## src/rtl/dvp_frame_gen.sv

```systemverilog
// OV7670-style RGB565 DVP frame source with built-in test patterns.
// Every visible change happens on the slot boundary, so bytes are stable across each rising cam_pclk.
module dvp_frame_gen #(
  parameter int H_PIXELS = 20,
  parameter int V_ROWS   = 10,
  parameter int VS_LEAD  = 5,
  parameter int H_BLANK  = 5,
  parameter int V_BLANK  = 20,
  parameter int PCLK_DIV = 2
) (
  input  logic        clk,
  input  logic        rst,
  input  logic        start,
  input  logic        continuous,
  input  logic [1:0]  pattern,
  input  logic [15:0] color_in,
  output logic        cam_vsync,
  output logic        cam_href,
  output logic        cam_pclk,
  output logic [7:0]  cam_data,
  output logic        busy,
  output logic        frame_done,
  output logic [7:0]  frame_count
);

  localparam int ACT_SLOTS = 2 * H_PIXELS;
  localparam int MAX_AB    = (ACT_SLOTS > VS_LEAD) ? ACT_SLOTS : VS_LEAD;
  localparam int MAX_CD    = (H_BLANK > V_BLANK) ? H_BLANK : V_BLANK;
  localparam int SLOT_MAX  = (MAX_AB > MAX_CD) ? MAX_AB : MAX_CD;
  localparam int CW        = $clog2(SLOT_MAX + 1);
  localparam int DW        = $clog2(PCLK_DIV);
  localparam int XW        = $clog2(H_PIXELS);
  localparam int YW        = (V_ROWS > 1) ? $clog2(V_ROWS) : 1;

  typedef enum logic [2:0] {
    S_IDLE   = 3'd0,
    S_LEAD   = 3'd1,
    S_ACTIVE = 3'd2,
    S_HBLANK = 3'd3,
    S_VBLANK = 3'd4
  } state_t;

  state_t        state, state_nx;
  logic [DW-1:0] div;
  logic          slot_end;
  logic [CW-1:0] slot_cnt, cnt_nx;
  logic [YW-1:0] y, y_nx;
  logic          pending, pending_nx;
  logic          latch_cfg;
  logic          done_nx;
  logic [1:0]    pat_q;
  logic [15:0]   color_q;
  logic [XW-1:0] x;
  logic          byte_sel;
  logic [4:0]    x5;
  logic [5:0]    y6;
  logic [15:0]   pix;

  // Free-running slot divider; wraps to 0 on the slot boundary in every state.
  assign slot_end = (div == DW'(PCLK_DIV - 1));
  assign cam_pclk = (div >= DW'(PCLK_DIV / 2));

  always_ff @(posedge clk) begin
    if (rst) div <= '0;
    else if (slot_end) div <= '0;
    else div <= div + DW'(1);
  end

  always_ff @(posedge clk) begin
    if (rst) begin
      state       <= S_IDLE;
      slot_cnt    <= '0;
      y           <= '0;
      pending     <= 1'b0;
      frame_done  <= 1'b0;
      frame_count <= 8'd0;
      pat_q       <= 2'd0;
      color_q     <= 16'h0000;
    end else begin
      state       <= state_nx;
      slot_cnt    <= cnt_nx;
      y           <= y_nx;
      pending     <= pending_nx;
      frame_done  <= done_nx;
      frame_count <= frame_count + {7'd0, done_nx};
      if (latch_cfg) begin
        pat_q   <= pattern;
        color_q <= color_in;
      end
    end
  end

  always_comb begin
    state_nx   = state;
    cnt_nx     = slot_cnt;
    y_nx       = y;
    pending_nx = pending;
    latch_cfg  = 1'b0;
    done_nx    = 1'b0;
    case (state)
      S_IDLE: begin
        // Request is taken on any edge; the frame itself starts on a slot boundary.
        if (pending) begin
          if (slot_end) begin
            state_nx   = S_LEAD;
            cnt_nx     = '0;
            pending_nx = 1'b0;
            latch_cfg  = 1'b1;
          end
        end else if (start || continuous) begin
          pending_nx = 1'b1;
        end
      end
      S_LEAD: begin
        if (slot_end) begin
          if (slot_cnt == CW'(VS_LEAD - 1)) begin
            state_nx = S_ACTIVE;
            cnt_nx   = '0;
            y_nx     = '0;
          end else begin
            cnt_nx = slot_cnt + CW'(1);
          end
        end
      end
      S_ACTIVE: begin
        if (slot_end) begin
          if (slot_cnt == CW'(ACT_SLOTS - 1)) begin
            state_nx = S_HBLANK;
            cnt_nx   = '0;
          end else begin
            cnt_nx = slot_cnt + CW'(1);
          end
        end
      end
      S_HBLANK: begin
        if (slot_end) begin
          if (slot_cnt == CW'(H_BLANK - 1)) begin
            cnt_nx = '0;
            if (y == YW'(V_ROWS - 1)) begin
              state_nx = S_VBLANK;
            end else begin
              state_nx = S_ACTIVE;
              y_nx     = y + YW'(1);
            end
          end else begin
            cnt_nx = slot_cnt + CW'(1);
          end
        end
      end
      S_VBLANK: begin
        if (slot_end) begin
          if (slot_cnt == CW'(V_BLANK - 1)) begin
            done_nx = 1'b1;
            cnt_nx  = '0;
            if (continuous) begin
              state_nx  = S_LEAD;
              latch_cfg = 1'b1;
            end else begin
              state_nx = S_IDLE;
            end
          end else begin
            cnt_nx = slot_cnt + CW'(1);
          end
        end
      end
      default: begin
        state_nx   = S_IDLE;
        cnt_nx     = '0;
        pending_nx = 1'b0;
      end
    endcase
  end

  // Within a row the slot counter doubles as {pixel x, byte select}.
  assign x        = slot_cnt[XW:1];
  assign byte_sel = slot_cnt[0];
  assign x5       = 5'(x);
  assign y6       = 6'(y);

  always_comb begin
    pix = 16'h0000;
    case (pat_q)
      2'd0: pix = color_q;
      2'd1: begin
        if (x < XW'(H_PIXELS / 4))              pix = 16'hF800;
        else if (x < XW'(H_PIXELS / 2))         pix = 16'h07E0;
        else if (x < XW'((3 * H_PIXELS) / 4))   pix = 16'h001F;
        else                                    pix = 16'hFFFF;
      end
      2'd2: pix = {x5, y6, x5 ^ y6[4:0]};
      default: pix = (x5[2] ^ y6[2]) ? color_q : 16'h0000;
    endcase
  end

  assign cam_href  = (state == S_ACTIVE);
  assign cam_vsync = (state == S_LEAD) || (state == S_ACTIVE) || (state == S_HBLANK);
  assign cam_data  = cam_href ? (byte_sel ? pix[7:0] : pix[15:8]) : 8'h00;
  assign busy      = pending || (state != S_IDLE);

endmodule

```

## config.mk

```make
export PLATFORM = ihp-sg13g2
export DESIGN_NAME = dvp_frame_gen
export DESIGN_NICKNAME = d
export VERILOG_FILES = /design/src/rtl/dvp_frame_gen.sv
export SDC_FILE = /design/constraint.sdc
export NUM_CORES = 1
export LEC_CHECK = 0
export BUFFER_PORTS_ARGS = -buffer_cell sg13g2_buf_2
export CORE_MARGIN = 35
export CORE_UTILIZATION = 52
export CTS_CLUSTER_DIAMETER = 120
export DETAILED_ROUTE_END_ITERATION = 12
export MAX_ROUTING_LAYER = Metal4
export PLACE_DENSITY = 0.87
export SLEW_MARGIN = 20
export SYNTH_ARGS = -nofsm -noshare
export SYNTH_HDL_FRONTEND = slang
export SYNTH_SLANG_ARGS = --single-unit
export TNS_END_PERCENT = 5
```

## constraint.sdc

```tcl
create_clock -name clk -period 1.2 [get_ports clk]
set_input_delay 0.3 -clock clk [delete_from_list [all_inputs] [get_ports clk]]
set_output_delay 0.3 -clock clk [all_outputs]
set_load 0.01 [all_outputs]
```

==> impl_metrics.yaml, run 1 <==
die:
  num_io_pins: 43
  die_w_um: 167
  core_um2: 8800
  dieArea_um2: 27900
  initial_core_util: 0.558
  taps: 0
  rows: 24
  die_y_um: 167
yosys:
  ys_ff_latch: 42
  synth_top_area_share: 0.420
  synth.avg_cell_area_um2: 14.7
  yosysSeqAreaShare: 0.420
  synth_warnings: 1
  syn_area_um2: 4900
  synth_top_area_cell: "dfrbpq_1"
  synthCells: 333
  ys.flop_type: "dfrbpq_1"
  yosys-top-cells-area: "dfrbpq_1 (42%), nand2_1 (7.8%), a21oi_1 (6.5%), a221oi_1 (5.6%), nor2_1 (4.0%)"
  ys_types: 35
route:
  via_count: 2866
  wl_metal2_mm: 6.24
  post_drt_wl_per_cell_um: 24.1
  wl_metal3_mm: 4.72
  first_pass_iters: 4
  routed_wl_mm: 11.7
  drc: 0
  metal4_length_um: 706
  vias_per_cell: 5.92
  first_iter_violations: 225
  ant_nets: 0
sta:
  worst_slew_pin_slew_ns: 0.266
  slew_headroom: 0.894
  timing.final.crit_share: 1.29
  slew_viol_final: 0
  clock-skew-final_ns: 0.00637
  fanout_violations: 0
  setup_viol_count_final: 36
  final.min_clock_period_ns: 1.54
  fin_setup_tns_ns: -4.05
  worst_slack_ns: -0.342
  timing.fmax_mhz: 648
  rsz0062_at_grt: "true"
  final-hold-violation-count: 0
clocking:
  cts.path.max_buffers: 2
  ctsHoldBuffers: 0
  clock_latency_ns: 0.23
  cts_tree: "done"
  htree_levels: 3
  cts_sinks: 42
  root_buffer: "buf_4"
  clk_pin_slew_ns: 0.05
  cts_buffers: 9
placed_design:
  dp_slack_ns: -0.113
  dp_cells: 468
  numPortBuffers: 42
  gp_congestion: 0.624
  placed_cell_area_um2: 6050
  hpwl_mm: 9.34
global_route:
  grt_usage: 0.0758
  overflow: 0
  antenna_found_initial: 0
  grt_pass1_vias: 2754
  grt_start_max_net_pins: 9
  grt_first_pass_wirelength_mm: 17.8
status:
  status: "complete, but fails checks"
  violations: "negative setup slack"
layout:
  fillers: 431
  final_cells: 484
  fin_nets: 502
  antenna_cells: 0
  area_growth_syn_to_layout_pct: 29.3
  drive_gt1_frac: 0.223
  design_area_um2: 6340
min_path:
  hold_class: "in2reg"
power_and_ir_drop:
  leakage_nw: 185
  total_power_mw: 2.79
  vdd_drop_max_v: 0.00922
  power-per-cell-area_nw_per_um2: 439
critical_path:
  worst_setup_path_end_kind: "output port"
  start_kind: "register"
  critical_path.max_fanout: 7
  cp.required_ns: 0.90
  crit_type: "reg2out"
  crit_arrival_ns: 1.24
run:
  drv_cap: 0
==> cells by family (layout without fill, tap and decap cells) <==
logic type / Yosys count / after routing / synth area share
flip-flops: 42 / 42 / 0.420
buffers and inverters: 32 / 142 / 0.0588
AO/OA/AOI/OAI: 76 / 76 / 0.168
XOR/XNOR: 14 / 14 / 0.0414
AND/OR/NAND/NOR: 162 / 162 / 0.288
other: 1 / 42 / 0.00148
multiplexers: 6 / 6 / 0.0222
==> Yosys cell counts (4+ instances only) <==
master / count
a22oi_1: 7
nand2b_1: 10
xnor2_1: 7
nor2b_1: 14
a21o_1: 4
or2_1: 6
inv_1: 11
nor4_1: 5
nor2_1: 27
buf_1: 11
nand2_1: 53
nand3_1: 9
dfrbpq_1: 42
and2_1: 7
mux2_1: 6
a21oi_1: 35
a221oi_1: 19
o21ai_1: 10
or3_1: 4
xor2_1: 7
nor3_1: 13
==> cell type report <==
type	instances	area (um^2)	area share
Tie cell	42	305	0.0481
Clock buffer	9	131	0.0206
Sequential cell	42	2070	0.326
Timing Repair Buffer	115	1050	0.166
Inverter	12	67.1	0.0106
Multi-Input combinational cell	258	2690	0.423
Clock inverter	6	32.7	0.00515
==> power by group <==
part	switching [mW]	internal, mW	total, mW
sequential	0.0182	1.93	1.95
combinational	0.120	0.0998	0.220
clock	0.329	0.291	0.620
total	0.467	2.32	2.79
==> stage by stage <==
stage | hold WS [ns] | util
detailed placement | 0.303 | 0.688
CTS | 0.228 | 0.714
floorplan | 0.278 | -
global route | 0.218 | 0.721
finish | 0.239 | 0.721
global placement | 0.296 | 0.688
==> metal layers <==
metal | global-route usage | part of all wire
Metal3 | 0.0800 | 0.40
Metal5 | - | 0
Metal4 | 0 | 0.061
Metal2 | 0.146 | 0.54
==> cells in the final DEF, fill, tap and decap left out, types with 13 or more instances in the layout <==
cell type / count
a21oi_1: 31
a221oi_1: 19
buf_1: 50
dfrbpq_1: 35
buf_2: 57
nand2_1: 50
inv_1: 17
nor2_1: 26
tiehi: 42
nor2b_1: 13
==> path summary, 6_finish.rpt <==
check	to	start	cells past startpoint	slack (ns)
max reg2reg	frame_count[7]	slot_cnt[1]	6	-0.09
min reg2reg	color_q[3]	color_q[3]	2	0.31
max	cam_data[7]	slot_cnt[1]	6	-0.34
min	color_q[1]	color_in[1]	3	0.24
==> flip-flops by register name, summed over array words and instances (netlist names) <==
signal	cells
frame_done	1
state	3
pending	1
color_q	16
frame_count	8
div	1
slot_cnt	6
y	4
pat_q	2
==> timing repair <==
item | in CTS | in global routing
setup endpoints to repair | 43 | 46
pin swaps | 10 | 11
setup buffers | 1 | 0
resized for setup | 15 | 13
==> critical path, stage by stage (launching register included) <==
cell and delay (ns):
dfrbpq_2 0.24, nor2b_1 0.14, a22oi_1 0.11, a22oi_1 0.18, a221oi_1 0.09, nor3_1 0.13, buf_2 0.12
No activity file was read; power rests on OpenSTA's default activity.
==> run 2: changes to the inputs <==
--- a/config.mk
+++ b/config.mk
@@ -12,6 +12,7 @@
 export DETAILED_ROUTE_END_ITERATION = 12
 export MAX_ROUTING_LAYER = Metal4
 export PLACE_DENSITY = 0.87
+export SETUP_SLACK_MARGIN = 0.3
 export SLEW_MARGIN = 20
 export SYNTH_ARGS = -nofsm -noshare
 export SYNTH_HDL_FRONTEND = slang
==> run 2 against run 1 <==
The run still ends with negative setup slack unresolved. Wire length rose by 2.5%. Sequential power barely moved. Fmax fell by 3.0%. Final cell count rose by 3.7%. Core utilization rose by 1.6 points. Largest power group unchanged. Highest routed layer unchanged.
==> impl_metrics.yaml, run 2 (synthesized netlist as in run 1, its figures left out) <==
die:
  die_w_um: 167
  rows: 24
  core_um2: 8800
  die_y_um: 167
  initial_core_util: 0.558
  dieArea_um2: 27900
  num_io_pins: 43
  taps: 0
route:
  post_drt_wl_per_cell_um: 23.8
  vias_per_cell: 5.81
  ant_nets: 0
  metal4_length_um: 811
  drc: 0
  via_count: 2916
  wl_metal2_mm: 6.28
  wl_metal3_mm: 4.85
  first_iter_violations: 279
  first_pass_iters: 4
  routed_wl_mm: 11.9
clocking:
  clock_latency_ns: 0.24
  cts.path.max_buffers: 2
  cts_buffers: 9
  cts_sinks: 42
  cts_tree: "done"
  clk_pin_slew_ns: 0.05
  root_buffer: "buf_4"
  htree_levels: 3
sta:
  worst_slew_pin_slew_ns: 0.288
  fanout_violations: 0
  timing.fmax_mhz: 629
  setup_viol_count_final: 34
  worst_slack_ns: -0.390
  clock-skew-final_ns: 0.00954
  rsz0062_at_grt: "true"
  final-hold-violation-count: 0
  hold_slack_ns: 0.227
  slew_viol_final: 0
  final.min_clock_period_ns: 1.59
  slew_headroom: 0.885
  timing.final.crit_share: 1.32
global_route:
  grt_first_pass_wirelength_mm: 18.3
  antenna_found_initial: 0
  grt_start_max_net_pins: 9
  grt_pass1_vias: 2836
  grt_usage: 0.0777
  overflow: 0
critical_path:
  crit_type: "reg2out"
  worst_setup_path_end_kind: "output port"
  cp.required_ns: 0.90
  start_kind: "register"
  crit_arrival_ns: 1.29
  critical_path.max_fanout: 6
power_and_ir_drop:
  vdd_drop_max_v: 0.00507
  power.share.switching: 0.172
  clkPwrFrac: 0.226
  switchingPower_mw: 0.481
  total_power_mw: 2.80
  internal_power_mw: 2.32
  pwr-share-seq: 0.695
  power-per-cell-area_nw_per_um2: 432
  leakage_nw: 186
  p_comb_frac: 0.079
layout:
  top_register: "color_q"
  layout_common_cells: "buf_1 (67), buf_2 (59), nand2_1 (53)"
  largest_reg_flops: 16
  fillers: 390
  register_area_um2: 2080
  area_growth_syn_to_layout_pct: 32.2
  multi_input_area_um2: 2690
  antenna_cells: 0
  mostFrequentLayoutCell: "buf_1"
  drive_gt1_frac: 0.231
  post-route-util: 0.737
  fin_nets: 520
  top_regs: "color_q (16), frame_count (8), slot_cnt (6)"
run:
  drv_cap: 0
placed_design:
  hpwl_mm: 9.45
  gp_congestion: 0.616
  numPortBuffers: 42
  dp_slack_ns: -0.160
min_path:
  hold_class: "in2reg"
status:
  status: "complete, but fails checks"
  violations: "negative setup slack"
-- run 2: critical path, stage by stage, from the launching register on --
cell and delay [ns]:
dfrbpq_2 0.21, xor2_1 0.11, and3_1 0.10, or2_2 0.17, buf_8 0.09, a221oi_1 0.19
nor3_2 0.08, buf_2 0.10
-- run 2: timing repair --
item | 4_1_cts | 5_1_grt
resized for setup | 23 | 23
pin swaps | 17 | 14
gates cloned | 0 | 0
setup endpoints to repair | 55 | 60
setup buffers | 5 | 3
hold buffers | 0 | 0
-- run 2: final cells by class --
cell class                      count  area share
Multi-Input combinational cell    258       0.414
Sequential cell                    42       0.321
Timing Repair Buffer              133       0.182
Tie cell                           42      0.0470
Clock buffer                        9      0.0202
Inverter                           12      0.0104
Clock inverter                      6     0.00504
-- run 2: per-stage QoR --
stage                     std cells  cell area (um^2)  setup TNS (ns)
after floorplan                 374              5270         -0.0137
after global placement          479              6060           -1.09
after detailed placement        479              6060           -2.28
after CTS                       499              6330           -3.38
after global routing            502              6480           -6.97
final                           502              6480           -3.35
-- run 2: path summary, 6_finish.rpt --
check / start / endpoint / slack, ns / depth (start not counted)
setup / recovery: slot_cnt[3] / cam_data[6] / -0.39 / 7
setup reg to reg: slot_cnt[0] / frame_count[4] / -0.07 / 6
hold reg to reg: color_q[1] / color_q[1] / 0.31 / 2
hold / removal: pattern[0] / pat_q[0] / 0.23 / 3
-- run 2: power groups by stage --
| stage | registers [mW] | clock network (mW) | logic [mW] |
|---|---|---|---|
| 6_report | 1.95 | 0.632 | 0.221 |
| 5_1_grt | 1.95 | 0.700 | 0.242 |
| 4_1_cts | 1.95 | 0.642 | 0.204 |
| 3_5_place_dp | 1.97 | 0 | 0.199 |
| 3_3_place_gp | 1.97 | 0 | 0.192 |
| 2_1_floorplan | 1.96 | 0 | 0.125 |
-- run 2: routing by layer --
metal	track usage	part of all wire
Metal5	-	0
Metal4	0	0.068
Metal2	0.148	0.53
Metal3	0.0833	0.41
==> run 3: changes to the inputs <==
--- a/config.mk
+++ b/config.mk
@@ -12,6 +12,7 @@
 export DETAILED_ROUTE_END_ITERATION = 12
 export MAX_ROUTING_LAYER = Metal4
 export PLACE_DENSITY = 0.87
+export RECOVER_POWER = 50
 export SETUP_SLACK_MARGIN = 0.3
 export SLEW_MARGIN = 20
 export SYNTH_ARGS = -nofsm -noshare
==> run 3 against run 2 <==
Final cell count stayed put. Critical endpoint is now cam_data[4]. Power is essentially flat. Combinational power about the same. Clock power about the same. Fmax is essentially flat. Global-route usage stayed put. Flip-flop and latch count unchanged. Core utilization shrank 0.21 points. The flow still finishes with violations (negative setup slack). Register-to-register slack barely moved. Sequential power hardly changed. Critical path depth increased by 1. Sequential share of layout area shrank 0.078 points.
==> impl_metrics.yaml, run 3 (synthesized netlist as in run 1, its figures left out) <==
status:
  status: "complete, but fails checks"
  violations: "negative setup slack"
run:
  drv_cap: 0
global_route:
  grt_pass1_vias: 2836
  overflow: 0
  grt_first_pass_wirelength_mm: 18.3
  grt_usage: 0.0777
  grt_start_max_net_pins: 9
  antenna_found_initial: 0
route:
  drc: 0
  routed_wl_mm: 12.0
  ant_nets: 0
  via_count: 2935
  first_iter_violations: 283
  post_drt_wl_per_cell_um: 23.9
  wl_metal3_mm: 4.84
  metal4_length_um: 734
  vias_per_cell: 5.85
  first_pass_iters: 4
  wl_metal2_mm: 6.41
placed_design:
  placed_cell_area_um2: 6060
  dp_cells: 479
  numPortBuffers: 42
  gp_congestion: 0.616
  hpwl_mm: 9.45
sta:
  worst_slew_pin_slew_ns: 0.274
  clock-skew-final_ns: 0.00793
  fanout_violations: 0
  timing.fmax_mhz: 630
  slew_headroom: 0.891
  timing.final.crit_share: 1.32
  setup_viol_count_final: 32
  final-hold-violation-count: 0
  worst_slack_ns: -0.388
  final.min_clock_period_ns: 1.59
  slew_viol_final: 0
  rsz0062_at_grt: "true"
layout:
  design_area_um2: 6460
  largest_reg_flops: 16
  mostFrequentLayoutCell: "buf_1"
  top_register: "color_q"
  antenna_cells: 0
  fin_nets: 520
  drive_gt1_frac: 0.211
  multi_input_area_um2: 2690
  layout_common_cells: "buf_1 (71), buf_2 (55), nand2_1 (53)"
  fillers: 397
  area_growth_syn_to_layout_pct: 31.8
  register_area_um2: 2070
  final_cells: 502
  top_regs: "color_q (16), frame_count (8), slot_cnt (6)"
die:
  core_um2: 8800
  rows: 24
  initial_core_util: 0.558
  taps: 0
  die_w_um: 167
  num_io_pins: 43
  dieArea_um2: 27900
  die_y_um: 167
clocking:
  cts_buffers: 9
  htree_levels: 3
  clock_latency_ns: 0.24
  cts_sinks: 42
  root_buffer: "buf_4"
  cts.path.max_buffers: 2
  cts_tree: "done"
  clk_pin_slew_ns: 0.05
critical_path:
  start_kind: "register"
  cp.required_ns: 0.90
  crit_arrival_ns: 1.29
  crit_type: "reg2out"
  critical_path.max_fanout: 6
  worst_setup_path_end_kind: "output port"
power_and_ir_drop:
  vdd_drop_max_v: 0.00508
  leakage_nw: 185
  power-per-cell-area_nw_per_um2: 433
min_path:
  hold_class: "in2reg"
==> run 3: stage by stage <==
stage	TNS [ns]	hold slack, ns	power (mW)	util	worst slack (ns)
floorplan	-0.0137	0.278	2.09	-	-0.00918
global placement	-1.09	0.295	2.16	0.689	-0.0990
detailed placement	-2.28	0.301	2.17	0.689	-0.160
CTS	-3.38	0.222	2.79	0.720	-0.354
global route	-6.97	0.206	2.89	0.735	-0.474
finish	-3.30	0.225	2.80	0.735	-0.388
==> run 3: layer usage <==
metal | vias to the layer above | part of all wire | track usage
Metal1 | 1498 | - | -
Metal2 | 1299 | 0.53 | 0.148
Metal3 | 138 | 0.40 | 0.0833
Metal4 | 0 | 0.061 | 0
Metal5 | - | 0 | -
==> run 3: path summary, 6_finish.rpt <==
kind / startpoint / end / slack [ns] / cells past startpoint
setup / recovery: slot_cnt[3] / cam_data[4] / -0.39 / 8
setup reg to reg: slot_cnt[0] / frame_count[4] / -0.06 / 6
hold / removal: pattern[0] / pat_q[0] / 0.23 / 3
hold reg to reg: color_q[0] / color_q[0] / 0.31 / 2
==> run 3: where the power goes <==
part	switching (mW)	internal (mW)	total, mW
combinational	0.122	0.0990	0.221
clock	0.342	0.290	0.632
sequential	0.0182	1.93	1.95
total	0.482	2.32	2.80
==> run 3: cell type report <==
cell class,instances,share of cell area
Multi-Input combinational cell,258,0.416
Sequential cell,42,0.321
Timing Repair Buffer,133,0.181
Tie cell,42,0.0472
Clock buffer,9,0.0202
Inverter,12,0.0104
Clock inverter,6,0.00505
==> run 3: critical path: stages (launching register included) <==
cell	delay, ns
dfrbpq_2	0.21
xor2_1	0.11
and3_1	0.10
or2_2	0.17
buf_1	0.08
buf_1	0.07
a221oi_1	0.16
nor3_2	0.06
buf_2	0.09
==> run 3: repair_timing <==
action / in CTS / in global routing
setup endpoints to repair: 55 / 60
pin swaps: 17 / 14
resized for setup: 23 / 23
setup buffers: 5 / 3
hold buffers: 0 / 0
